$ cat src/rtl/hilo_pkg.sv
// Shared encodings for the HI/LO sequential divide unit: op codes, read selects
// and the FSM state type.
package hilo_pkg;

  typedef enum logic [2:0] {
    OP_NONE = 3'b000,
    OP_DIVU = 3'b001,
    OP_DIV  = 3'b010,
    OP_MTHI = 3'b011,
    OP_MTLO = 3'b100
  } opCode_t;

  typedef enum logic [1:0] {
    MF_NONE  = 2'b00,
    MF_NONE1 = 2'b01,
    MF_HI    = 2'b10,
    MF_LO    = 2'b11
  } mfCode_t;

  typedef enum logic [1:0] {
    ST_IDLE = 2'b00,
    ST_RUN  = 2'b01,
    ST_DONE = 2'b10
  } state_t;

endpackage

$ cat src/rtl/hilo_muldiv_seq_if.sv
// EX-stage bundle between the pipeline and the HI/LO unit; the pipeline is the
// master, the HI/LO unit the slave.
interface hilo_muldiv_seq_if #(parameter int WIDTH = 32);

  logic [WIDTH-1:0] SrcAE;
  logic [WIDTH-1:0] SrcBE;
  logic [2:0]       opE;
  logic [1:0]       mfE;
  logic [WIDTH-1:0] Out;
  logic             busyE;
  logic             stallE;

  modport master (output SrcAE, SrcBE, opE, mfE, input Out, busyE, stallE);
  modport slave  (input SrcAE, SrcBE, opE, mfE, output Out, busyE, stallE);

endinterface

$ cat src/rtl/div_core.sv
// Unsigned restoring divider, one quotient bit per step. start loads operands;
// done flags the edge on which the final step is taken.
module div_core #(
  parameter int WIDTH = 32,
  parameter int CNT_W = 6
) (
  input  logic             clk,
  input  logic             reset,
  input  logic             start,
  input  logic             step,
  input  logic [WIDTH-1:0] dividend,
  input  logic [WIDTH-1:0] divisor,
  output logic             done,
  output logic [WIDTH-1:0] quotient,
  output logic [WIDTH-1:0] remainder
);

  logic [WIDTH-1:0] remReg;
  logic [WIDTH-1:0] quoReg;
  logic [WIDTH-1:0] divReg;
  logic [CNT_W-1:0] count;
  logic [WIDTH:0]   remShift;
  logic [WIDTH+1:0] trial;
  logic             unusedTrialBit;

  // A non-negative trial difference is always below the divisor, so only the
  // low WIDTH bits are ever kept.
  assign remShift       = {remReg, quoReg[WIDTH-1]};
  assign trial          = {1'b0, remShift} - {2'b00, divReg};
  assign unusedTrialBit = trial[WIDTH];

  always_ff @(posedge clk or posedge reset) begin
    if (reset) begin
      remReg <= '0;
      quoReg <= '0;
      divReg <= '0;
      count  <= '0;
    end else if (start) begin
      remReg <= '0;
      quoReg <= dividend;
      divReg <= divisor;
      count  <= '0;
    end else if (step) begin
      if (!trial[WIDTH+1]) begin
        remReg <= trial[WIDTH-1:0];
        quoReg <= {quoReg[WIDTH-2:0], 1'b1};
      end else begin
        remReg <= remShift[WIDTH-1:0];
        quoReg <= {quoReg[WIDTH-2:0], 1'b0};
      end
      count <= count + CNT_W'(1);
    end
  end

  assign done      = step && (count == CNT_W'(WIDTH - 1));
  assign quotient  = quoReg;
  assign remainder = remReg;

endmodule

$ cat src/rtl/hilo_muldiv_seq.sv
// Architectural HI/LO registers with an iterative DIV/DIVU, MTHI/MTLO writes,
// MFHI/MFLO read mux and the stall request raised while a divide is in flight.
module hilo_muldiv_seq
  import hilo_pkg::*;
#(
  parameter int WIDTH = 32,
  parameter int CNT_W = 6
) (
  input logic               clk,
  input logic               reset,
  hilo_muldiv_seq_if.slave  bus
);

  state_t           state;
  state_t           nextState;
  logic             startDiv;
  logic             writeDiv;
  logic             doneDiv;
  logic             isDivOp;
  logic             isSigned;
  logic             negQuo;
  logic             negRem;
  logic             busy;
  logic [WIDTH:0]   extA;
  logic [WIDTH:0]   extB;
  logic [WIDTH:0]   magA;
  logic [WIDTH:0]   magB;
  logic [1:0]       unusedMagBits;
  logic [WIDTH-1:0] quotient;
  logic [WIDTH-1:0] remainder;
  logic [WIDTH-1:0] hiReg;
  logic [WIDTH-1:0] loReg;

  assign isDivOp  = (bus.opE == OP_DIVU) || (bus.opE == OP_DIV);
  assign isSigned = (bus.opE == OP_DIV);

  // One extra bit keeps the magnitude of the most negative operand exact.
  assign extA          = {isSigned & bus.SrcAE[WIDTH-1], bus.SrcAE};
  assign extB          = {isSigned & bus.SrcBE[WIDTH-1], bus.SrcBE};
  assign magA          = extA[WIDTH] ? -extA : extA;
  assign magB          = extB[WIDTH] ? -extB : extB;
  assign unusedMagBits = {magA[WIDTH], magB[WIDTH]};

  div_core #(.WIDTH(WIDTH), .CNT_W(CNT_W)) core (
    .clk       (clk),
    .reset     (reset),
    .start     (startDiv),
    .step      (state == ST_RUN),
    .dividend  (magA[WIDTH-1:0]),
    .divisor   (magB[WIDTH-1:0]),
    .done      (doneDiv),
    .quotient  (quotient),
    .remainder (remainder)
  );

  always_ff @(posedge clk or posedge reset) begin
    if (reset) begin
      state  <= ST_IDLE;
      negQuo <= 1'b0;
      negRem <= 1'b0;
    end else begin
      state <= nextState;
      if (startDiv) begin
        negQuo <= extA[WIDTH] ^ extB[WIDTH];
        negRem <= extA[WIDTH];
      end
    end
  end

  // New ops are only accepted in IDLE; while busy the pipeline re-presents them.
  always_comb begin
    nextState = state;
    startDiv  = 1'b0;
    writeDiv  = 1'b0;
    case (state)
      ST_IDLE: begin
        if (isDivOp) begin
          startDiv  = 1'b1;
          nextState = ST_RUN;
        end
      end
      ST_RUN: begin
        if (doneDiv) nextState = ST_DONE;
      end
      ST_DONE: begin
        writeDiv  = 1'b1;
        nextState = ST_IDLE;
      end
      default: nextState = ST_IDLE;
    endcase
  end

  always_ff @(posedge clk or posedge reset) begin
    if (reset) begin
      hiReg <= '0;
      loReg <= '0;
    end else if (writeDiv) begin
      hiReg <= negRem ? -remainder : remainder;
      loReg <= negQuo ? -quotient : quotient;
    end else if (state == ST_IDLE) begin
      if (bus.opE == OP_MTHI) hiReg <= bus.SrcAE;
      if (bus.opE == OP_MTLO) loReg <= bus.SrcAE;
    end
  end

  assign busy       = (state != ST_IDLE);
  assign bus.busyE  = busy;
  assign bus.stallE = busy & (bus.mfE[1] | (bus.opE != OP_NONE));
  assign bus.Out    = (bus.mfE == MF_HI) ? hiReg :
                      (bus.mfE == MF_LO) ? loReg : '0;

endmodule

$ cat src/flat_wrapper.sv
// flat-port wrapper written by rule: the top's interface ports become plain ports
module hilo_muldiv_seq_flat import hilo_pkg::*;
#(
  parameter int WIDTH = 32,
  parameter int CNT_W = 6
)
  (clk, reset, bus_SrcAE, bus_SrcBE, bus_opE, bus_mfE, bus_Out, bus_busyE, bus_stallE);
  hilo_muldiv_seq_if #(.WIDTH(WIDTH)) bus_i ();
  input logic clk;
  input logic reset;
  input wire logic [$bits(bus_i.SrcAE)-1:0] bus_SrcAE;
  input wire logic [$bits(bus_i.SrcBE)-1:0] bus_SrcBE;
  input wire logic [$bits(bus_i.opE)-1:0] bus_opE;
  input wire logic [$bits(bus_i.mfE)-1:0] bus_mfE;
  output wire logic [$bits(bus_i.Out)-1:0] bus_Out;
  output wire logic [$bits(bus_i.busyE)-1:0] bus_busyE;
  output wire logic [$bits(bus_i.stallE)-1:0] bus_stallE;
  assign bus_i.SrcAE = bus_SrcAE;
  assign bus_i.SrcBE = bus_SrcBE;
  assign bus_i.opE = bus_opE;
  assign bus_i.mfE = bus_mfE;
  assign bus_Out = bus_i.Out;
  assign bus_busyE = bus_i.busyE;
  assign bus_stallE = bus_i.stallE;
  hilo_muldiv_seq #(.WIDTH(WIDTH), .CNT_W(CNT_W)) u_core (.clk(clk), .reset(reset), .bus(bus_i));
endmodule
$ cat config.mk
export PLATFORM = asap7
export DESIGN_NAME = hilo_muldiv_seq_flat
export DESIGN_NICKNAME = d
export VERILOG_FILES = /design/src/rtl/hilo_pkg.sv /design/src/rtl/hilo_muldiv_seq_if.sv /design/src/rtl/div_core.sv /design/src/rtl/hilo_muldiv_seq.sv /design/src/flat_wrapper.sv
export SDC_FILE = /design/constraint.sdc
export NUM_CORES = 1
export LEC_CHECK = 0
export BUFFER_PORTS_ARGS = -buffer_cell BUFx2_ASAP7_75t_R
export CAP_MARGIN = 10
export CORE_MARGIN = 3
export CORE_UTILIZATION = 40
export CORNER = TC
export DETAILED_ROUTE_END_ITERATION = 8
export GPL_TIMING_DRIVEN = 0
export HOLD_SLACK_MARGIN = 5.0
export PLACE_DENSITY = 0.69
export SYNTH_ARGS = -nofsm -noshare
export SYNTH_HDL_FRONTEND = slang
export SYNTH_HIERARCHICAL = 1
export SYNTH_MINIMUM_KEEP_SIZE = 0
export SYNTH_SLANG_ARGS = --single-unit
$ cat constraint.sdc
# times in ps, capacitances in fF
create_clock -name clk -period 1020 [get_ports clk]
set_input_delay 153 -clock clk [delete_from_list [all_inputs] [get_ports clk]]
set_output_delay 153 -clock clk [all_outputs]
set_load 5 [all_outputs]
==> flow_summary.toml, run 1 <==
[run_status]
outcome = "finished, final reports clean"

[logic_synthesis]
synth.avg_cell_area_sq_um = 0.131
synth_largest_type_area_fraction = 0.293
yosysSeqAreaShare = 0.293
yosysTopAreaCell = "DFFASRHQNx1"
ys_warn_count = 34
yosys_register_bits = 170
synthMostInstantiatedCell = "NAND2x1"
ys_async_sr_fraction = 1.00
instance_count_of_the_mapped_netlist = 1677
synth_cell_type_count = 47
synthTopCellsByCount = "NAND2x1 (214), DFFASRHQNx1 (170), OA211x2 (138)"
post_synth_main_area_contributors = "DFFASRHQNx1 (29%), XNOR2x2 (9.3%), NAND2x1 (8.5%), OA211x2 (7.3%), OA21x2 (5.1%)"
prevailing_post_synth_register_cell = "DFFASRHQNx1"
post_synth_instance_area_sq_um = 220

[clock_tree]
clock_tree_from_tritoncts = "built"
ctsRootBufferMaster = "BUFx8"
clock-sinks = 170
number_of_buffers_created_by_cts = 17
clk_path_buf_depth = 2
cts_max_level = 4
cts.reportedPaths.clkPinSlew_ps = 13
cts_resized = 0
clkLatencyLatePin_ps = 83
post-cts-setup-buffer-count = 0
cts_hold_repair.buffers = 0

[pwr]
net_switching_component_of_the_power_uw = 763
cellPowerDensity_nw_per_um2 = 7400
combinational_group_share_of_total_power = 0.628
swShare = 0.415
clockPowerShare = 0.125
max-vdd-ir-drop_mv = 2.48
int_power_uw = 1080
seqPwrFrac = 0.248
power.static_leakage_uw = 0.182

[drt]
routed_via_count_divided_by_cell_count = 8.20
detailroute.wirelength.m3_um = 2870
drt_wl_total_um = 5870
final_antenna_net_count = 0
m2_length_um = 2130
drt_pass1_iterations = 4
via_count = 17648
drt_drc_violations_left = 0
drt_iter0_drc = 494
avgRoutedWirePerCell_um = 2.73
detailroute.wirelength.m4_um = 702

[finish]
post-route-cell-area_sq_um = 249
syn_to_final_growth_pct = 13.0
num_antenna_cells = 0
num-nets-final = 2040
layout-drive-gt1-share = 0.419

[floorplanning]
chipWidth_um = 29.5
die_height_um = 29.5
core_area_sq_um = 537
rows = 85
ios = 105
floorplan.initialDensity = 0.410
floorplan.die_area_sq_um = 868

[placed_design]
place.port_buffers = 100
detailed_place.area_sq_um = 241
place_congestion = 0.617
hpwlAfterDp_um = 4780

[hold_path]
hold_start = "u_core/core/count[0]"
hold_path_class = "register to register"
min_delay_path_depth = 2
worst_hold_path.endpoint = "u_core/core/count[0]"

[timing]
finalHoldViolCount = 0
totalNegativeSetupSlack_ps = 0
maxSlewHeadroom = 0.636
post_route_clock_skew_ps = 7.61
final.min_clock_period_ps = 493
timing_max_transition_violations_final = 0
grt_setup_unrepaired = "no"
tightest_slew_ps = 116
final.period_utilization = 0.484
fmax_mhz = 2030
setup_violations = 0

[global_route]
grt_pass1_vias = 15354
grt_start_max_net_pins = 44
wire_length_of_the_first_global_routing_pass_um = 8710
globalRoute.totalOverflow = 0
grt.total_usage = 0.0790

[setup_path]
critical_path_peak_fanout = 10
crit_path_start_kind = "input pin"
cp-end-kind = "output pin"
path_class = "input pin to output pin"
timing.rr.end = "u_core/core/remainder[24]"
crit_arrival_ps = 340
worst_r2r_startpoint = "u_core/core/divReg[0]"
setup.reg_to_reg.worst_slack_ps = 588
worst-endpoint-required_ps = 867
r2r_cells = 11

[run]
drv_cap = 0
## sequential cells by signal, summed over array words and instances, names as in the netlist
name	flops
u_core/core/count	6
u_core/core/divReg	32
u_core/core/quotient	32
u_core/core/remainder	32
u_core/hiReg	32
u_core/loReg	32
u_core/negQuo	1
u_core/negRem	1
u_core/state	2
## cell families (layout without fill, tap and decap cells)
kind of cell               Yosys count  count (layout)  share of synthesized area
other                                2             170                   0.000397
adders and majority gates            8               8                    0.00510
AOI/OAI and AO/OA                  498             498                      0.263
DFF                                170             170                      0.293
xor gates and xnor gates           180             180                      0.132
and+or+nand+nor                    578             578                      0.242
buffers and inverters              241             377                     0.0646
## layout make-up
type / count / area [sq um]
fill: 2663 / 288
multi-input combinational: 1264 / 141
sequential: 170 / 64.4
timing repair buffer: 104 / 8.63
buffer: 102 / 7.87
tie: 170 / 7.44
clock buffer: 23 / 6.47
inverter: 139 / 6.39
tap: 170 / 4.96
clock inverter: 9 / 1.12
## placed cells by master, fill, tap and decap left out, types with 10 or more instances in the layout
cell type    instances
DFFASRHQNx1        170
INVx1              119
AND2x2              70
OA211x2            138
OR4x1               49
INVx2               19
OAI21x1             14
TIEHIx1            170
BUFx16f             18
XNOR2x2            127
OR3x1               62
OA31x2              10
AO221x1             31
NOR2x1              21
AOI21x1             66
OA21x2             110
OR2x2               40
AO32x1              22
BUFx2              190
OR5x1               19
XOR2x2              46
NAND2x1            214
AO22x1              16
AND3x1              53
AO21x1              72
AND4x1              30
## power by group through the flow
stage / Combinational [uW] / Clock (uW) / Sequential [uW]
finish: 1150 / 229 / 456
CTS: 1150 / 230 / 453
global route: 1200 / 236 / 461
global placement: 1130 / 0 / 457
floorplan: 1000 / 0 / 437
detailed placement: 1140 / 0 / 457
## metrics by stage
step | instances | hold slack (ps) | power (uW) | utilization | setup slack [ps]
3_3_place_gp | 2115 | 70.0 | 1590 | 0.447 | 481
5_1_grt | 2151 | 73.5 | 1900 | 0.463 | 528
6_report | 2151 | 71.0 | 1840 | 0.463 | 527
3_5_place_dp | 2119 | 70.8 | 1600 | 0.449 | 523
2_1_floorplan | 1845 | 68.4 | 1440 | - | 579
4_1_cts | 2151 | 71.0 | 1830 | 0.463 | 531
## how the worst max path moves through the flow
| stage | endpoint | depth (start not counted) | slack (ps) | startpoint |
|---|---|---|---|---|
| 3_3_place_gp | u_core/core/divReg[3] | 2 | 481 | reset |
| 4_1_cts | bus_Out[28] | 5 | 531 | bus_mfE[0] |
| 3_5_place_dp | u_core/core/remainder[16] | 10 | 523 | bus_opE[1] |
| 5_1_grt | bus_Out[28] | 5 | 528 | bus_mfE[0] |
| 2_1_floorplan | u_core/core/quotient[23] | 7 | 579 | bus_SrcAE[1] |
| 6_report | bus_Out[28] | 5 | 527 | bus_mfE[0] |
## routing by layer
metal | vias up | global-route usage
M1 | 6362 | -
M2 | 9854 | 0.179
M3 | 1305 | 0.161
M4 | 125 | 0.0266
M5 | 2 | 0.0165
M6 | 0 | 0
M7 | - | 0
## critical path, cell delays in order
cell,delay (ps)
BUFx2,34
BUFx2,52
NAND2x1,23
OA211x2,42
BUFx2,28
Power figures use the tool's default switching activity.
==> run 2: changes to the inputs <==
--- a/config.mk
+++ b/config.mk
@@ -13,7 +13,7 @@
 export DETAILED_ROUTE_END_ITERATION = 8
 export GPL_TIMING_DRIVEN = 0
 export HOLD_SLACK_MARGIN = 5.0
-export PLACE_DENSITY = 0.69
+export PLACE_DENSITY = 0.71
 export SYNTH_ARGS = -nofsm -noshare
 export SYNTH_HDL_FRONTEND = slang
 export SYNTH_HIERARCHICAL = 1
==> constraint.sdc (replaced) <==
# times in ps, capacitances in fF
create_clock -name clk -period 404 [get_ports clk]
set_input_delay 60.6 -clock clk [delete_from_list [all_inputs] [get_ports clk]]
set_output_delay 60.6 -clock clk [all_outputs]
set_load 5 [all_outputs]
==> run 2 against run 1 <==
Worst hold slack lost 57 ps. Wire length grew 1.3%. Cell area grew 1.7%. Die area is the same. Via count grew 1.7%. First-iteration DRC count grew 1.0%. Global-route usage grew 0.094 points. Clock skew grew 1.0 ps. Sequential power grew 150%. Sequential share of layout area shrank 0.43 points. Sequential cell count is the same. Clock power grew 150%. The run now ends with setup timing unresolved.
==> flow_summary.toml, run 2 (synthesis gave the netlist of run 1 again) <==
[run_status]
outcome = "complete, but fails checks"
failed_checks = "setup timing"

[floorplanning]
floorplan.initialDensity = 0.410
rows = 85
die_height_um = 29.5
chipWidth_um = 29.5
ios = 105
floorplan.die_area_sq_um = 868
core_area_sq_um = 537

[timing]
grt_setup_unrepaired = "yes"
final.period_utilization = 1.01
finalHoldViolCount = 0
setup_slack_ps = -2.43
fmax_mhz = 2460
post_route_clock_skew_ps = 8.62
setup_violations = 4
tightest_slew_ps = 117
final.min_clock_period_ps = 406
maxSlewHeadroom = 0.635
timing_max_transition_violations_final = 0

[setup_path]
critical_path.slowest_cell = "DFFASRHQNx1"
crit_cells = 11
critical-path-max-stage-delay_ps = 65
crit_arrival_ps = 465
critical_path_peak_fanout = 4
critical_path.cell_chain = "INVx1 > AND2x2 > FAx1 > MAJx2 > AO21x1 > AO221x2 > NAND3x1 > AO21x1 > AND3x2 > OA211x2 > AO221x1"
worst-endpoint-required_ps = 463
path_class = "register to register"
r2r_cells = 11
cp-end-kind = "register"
crit_path_start_kind = "register"
setup.reg_to_reg.worst_slack_ps = -2
critical_path.n_buffers_inverters = 1
timing.critical_path.max_delay_family = "compound AO/OA/AOI/OAI gates"
path_common_cell = "AO21x1"

[clock_tree]
ctsRootBufferMaster = "BUFx8"
clk_path_buf_depth = 2
clock-sinks = 170
cts_max_level = 4
clkLatencyLatePin_ps = 83
number_of_buffers_created_by_cts = 17
clock_tree_from_tritoncts = "built"
cts.reportedPaths.clkPinSlew_ps = 14

[placed_design]
pre_cts_ws_ps = -23.6
detailed_place.area_sq_um = 241
place_congestion = 0.621
hpwlAfterDp_um = 4770
place.port_buffers = 100

[finish]
layout_common_cells = "NAND2x1 (214), BUFx2 (193), DFFASRHQNx1 (170), TIEHIx1 (170), OA211x2 (138)"
num-nets-final = 2085
syn_to_final_growth_pct = 14.9
layout-drive-gt1-share = 0.437
regArea_sq_um = 64.4
multiInputGateArea_sq_um = 141
fill_cells = 2650
fin_util = 0.471
num_antenna_cells = 0
layout.cells.most_common = "NAND2x1"
post-route-cell-area_sq_um = 253

[drt]
final_antenna_net_count = 0
via_count = 17940
drt_pass1_iterations = 4
drt_wl_total_um = 5950
detailroute.wirelength.m3_um = 2940
m2_length_um = 2110
drt_iter0_drc = 499
detailroute.wirelength.m4_um = 732
avgRoutedWirePerCell_um = 2.71
drt_drc_violations_left = 0
routed_via_count_divided_by_cell_count = 8.17

[global_route]
grt_pass1_vias = 15558
wire_length_of_the_first_global_routing_pass_um = 8830
grt_start_max_net_pins = 44
globalRoute.totalOverflow = 0
grt.total_usage = 0.0800

[hold_path]
min_delay_path_depth = 2
hold_path_class = "input pin to register"

[pwr]
power.total_uw = 4750
max-vdd-ir-drop_mv = 7.00
cellPowerDensity_nw_per_um2 = 18800
power.static_leakage_uw = 0.188

[run]
drv_cap = 0
## run 2: changes by cell type in the layout (fill, tap and decap cells not counted), sizes merged
cell	delta
BUF	+44
INV	+1
## run 2: where the power goes
part | total [uW] | switching, uW | internal [uW]
Clock | 565 | 230 | 335
Combinational | 3050 | 1480 | 1560
Sequential | 1140 | 248 | 890
Total | 4750 | 1960 | 2790
## run 2: stage by stage
stage          hold slack (ps)  TNS (ps)  std cells
2_1_floorplan             67.7         0       1845
3_3_place_gp              70.1     -3119       2115
3_5_place_dp              71.4      -128       2119
4_1_cts                   9.50     -5.45       2167
5_1_grt                   9.70      -113       2196
6_report                  14.3     -3.81       2196
## run 2: layout make-up
class	instances	share of cell area
Buffer	102	0.0319
Clock buffer	22	0.0244
Clock inverter	10	0.00473
Inverter	139	0.0259
Multi-Input combinational cell	1264	0.559
Sequential cell	170	0.255
Tap cell	170	0.0196
Tie cell	170	0.0294
Timing Repair Buffer	149	0.0498
## run 2: worst reg2reg max path: stages (launching register included)
cell and delay [ps]:
DFFASRHQNx1 65, INVx1 18, AND2x2 24, FAx1 24, MAJx2 42, AO21x1 29, AO221x2 45, NAND3x1 27
AO21x1 29, AND3x2 34, OA211x2 27, AO221x1 20
## run 2: layer usage
| layer | GRT usage | part of all wire | up-vias |
|---|---|---|---|
| M7 | 0.000903 | 0.0012 | - |
| M6 | 0.000141 | 0.00017 | 2 |
| M5 | 0.0163 | 0.027 | 2 |
| M4 | 0.0240 | 0.12 | 123 |
| M3 | 0.163 | 0.49 | 1397 |
| M2 | 0.183 | 0.35 | 9968 |
| M1 | - | - | 6448 |
## run 2: worst paths after layout
check / to / from
setup / recovery: u_core/core/remainder[24] / u_core/core/divReg[0]
hold / removal: u_core/core/quotient[0] / bus_SrcAE[0]
setup reg to reg: u_core/core/remainder[24] / u_core/core/divReg[0]
hold reg to reg: u_core/core/count[4] / u_core/core/count[4]
max in group asynchronous: u_core/core/count[3] / reset
min in group asynchronous: u_core/loReg[25] / reset
## run 2: what timing repair did
item | CTS | global route
setup endpoints to repair | 26 | 42
hold buffers | 2 | 0
setup buffers | 14 | 28
pin swaps | 0 | 12
gates resized for setup | 4 | 18
endpoints found under the hold margin | 17 | 0
cloned | 0 | 1
==> run 3: changes to the inputs <==
--- a/config.mk
+++ b/config.mk
@@ -6,14 +6,14 @@
 export NUM_CORES = 1
 export LEC_CHECK = 0
 export BUFFER_PORTS_ARGS = -buffer_cell BUFx2_ASAP7_75t_R
-export CAP_MARGIN = 10
+export CAP_MARGIN = 30
 export CORE_MARGIN = 3
 export CORE_UTILIZATION = 40
 export CORNER = TC
 export DETAILED_ROUTE_END_ITERATION = 8
-export GPL_TIMING_DRIVEN = 0
 export HOLD_SLACK_MARGIN = 5.0
 export PLACE_DENSITY = 0.71
+export REMOVE_ABC_BUFFERS = 1
 export SYNTH_ARGS = -nofsm -noshare
 export SYNTH_HDL_FRONTEND = slang
 export SYNTH_HIERARCHICAL = 1
==> run 3 against run 2 <==
The flow now finishes without violations. Critical path depth fell by 1. Clock skew rose by 1.4 ps. Combinational power barely moved. Largest power group unchanged. Register-to-register slack improved by 11 ps.
==> flow_summary.toml, run 3 (synthesis gave the netlist of run 1 again) <==
[finish]
syn_to_final_growth_pct = 13.6
layout.cells.most_common = "NAND2x1"
num_antenna_cells = 0
layout_common_cells = "NAND2x1 (214), DFFASRHQNx1 (170), TIEHIx1 (170)"
post-route-cell-area_sq_um = 250
layout-drive-gt1-share = 0.419
num-nets-final = 2038

[timing]
post_route_clock_skew_ps = 10.0
fmax_mhz = 2530
totalNegativeSetupSlack_ps = 0
tightest_slew_ps = 226
finalHoldViolCount = 0
timing_max_transition_violations_final = 0
final.min_clock_period_ps = 396
maxSlewHeadroom = 0.295
setup_violations = 0
grt_setup_unrepaired = "no"
final.period_utilization = 0.980
holdWs_ps = 6.70

[drt]
drt_wl_total_um = 5590
avgRoutedWirePerCell_um = 2.60
drt_iter0_drc = 461
drt_pass1_iterations = 4
final_antenna_net_count = 0
detailroute.wirelength.m4_um = 681
routed_via_count_divided_by_cell_count = 8.03
drt_drc_violations_left = 0
detailroute.wirelength.m3_um = 2640
via_count = 17259
m2_length_um = 2050

[floorplanning]
rows = 85
ios = 105
floorplan.initialDensity = 0.410
chipWidth_um = 29.5
die_height_um = 29.5
floorplan.die_area_sq_um = 868
core_area_sq_um = 537

[clock_tree]
number_of_buffers_created_by_cts = 17
cts_max_level = 4
clock_tree_from_tritoncts = "built"
ctsRootBufferMaster = "BUFx8"
clock-sinks = 170
cts.reportedPaths.clkPinSlew_ps = 14
cts_hold_repair.buffers = 0
clk_path_buf_depth = 2
clkLatencyLatePin_ps = 86

[placed_design]
place_congestion = 0.634
hpwlAfterDp_um = 4280
detailed_place.area_sq_um = 242
place.port_buffers = 104

[setup_path]
crit_arrival_ps = 457
setup.reg_to_reg.worst_slack_ps = 8
critical-path-max-stage-delay_ps = 77
critical_path.cell_chain = "XNOR2x2 > AND4x1 > OA31x2 > OA211x2 > OAI21x1 > AO21x2 > NAND2x2 > BUFx6f > AND2x2 > AO221x2"
timing.critical_path.max_delay_family = "compound AO/OA/AOI/OAI gates"
critical_path.slowest_cell = "DFFASRHQNx1"
critical_path_peak_fanout = 12
cp-end-kind = "register"
path_class = "register to register"
worst-endpoint-required_ps = 465
crit_path_start_kind = "register"
critical_path.n_buffers_inverters = 1

[global_route]
grt_pass1_vias = 15267
grt.total_usage = 0.0764
globalRoute.totalOverflow = 0
grt_start_max_net_pins = 87
wire_length_of_the_first_global_routing_pass_um = 8480

[pwr]
cellPowerDensity_nw_per_um2 = 18900
power.static_leakage_uw = 0.184
max-vdd-ir-drop_mv = 6.48
power.total_uw = 4740

[run_status]
outcome = "finished, final reports clean"

[run]
drv_cap = 0

[hold_path]
hold_path_class = "input pin to async pin"
-- run 3: cell types whose count changed in the layout (fill, tap and decap cells not counted), sizes merged --
| cell | previous run | this run |
|---|---|---|
| INV | 148 | 144 |
| CKINVDC | 1 | 3 |
| BUF | 273 | 228 |
-- run 3: per-stage QoR --
step / instances / setup WS (ps) / util
6_report: 2149 / 8.12 / 0.466
5_1_grt: 2149 / 0.531 / 0.466
4_1_cts: 2145 / 6.07 / 0.465
3_5_place_dp: 2113 / 8.33 / 0.450
3_3_place_gp: 2113 / 12.5 / 0.450
2_1_floorplan: 1743 / -436 / -
-- run 3: worst register-to-register path, stage by stage (launching register included) --
cell	delay (ps)
DFFASRHQNx1	77
XNOR2x2	40
AND4x1	31
OA31x2	33
OA211x2	33
OAI21x1	14
AO21x2	32
NAND2x2	22
BUFx6f	29
AND2x2	33
AO221x2	32
-- run 3: per-layer routing --
layer	global-route usage	up-vias	part of all wire
M1	-	6355	-
M2	0.175	9582	0.37
M3	0.147	1178	0.47
M4	0.0262	138	0.12
M5	0.0242	4	0.038
M6	0	2	0.00036
M7	0	-	0.00018
-- run 3: power breakdown --
part	internal (uW)	switching [uW]
combinational	1560	1490
clock	349	230
sequential	889	214
total	2800	1930
-- run 3: repair_timing --
action | in CTS | in global routing
setup buffers | 0 | 4
setup endpoints to repair | 0 | 17
endpoints found under the hold margin | 0 | 0
resized for setup | 0 | 2
-- run 3: path summary, 6_finish.rpt --
path                                           from                         to  depth (start not counted)
max in group asynchronous                     reset           u_core/loReg[26]                          3
max reg2reg                u_core/core/remainder[3]  u_core/core/remainder[28]                         10
min                                           reset    u_core/core/quotient[6]                          2
max                        u_core/core/remainder[3]  u_core/core/remainder[28]                         10
min reg2reg                    u_core/core/count[1]       u_core/core/count[2]                          2
min in group clk                      bus_SrcBE[30]     u_core/core/divReg[30]                          3
-- run 3: layout make-up --
type	instances	area [sq um]
clock buffers	24	6.47
clock inverters	8	1.49
fillers	2664	287
inverters	139	6.42
multi-input cells	1264	141
flip-flops and latches	170	64.4
well taps	170	4.96
tie cells	170	7.44
repair buffers	204	17.4
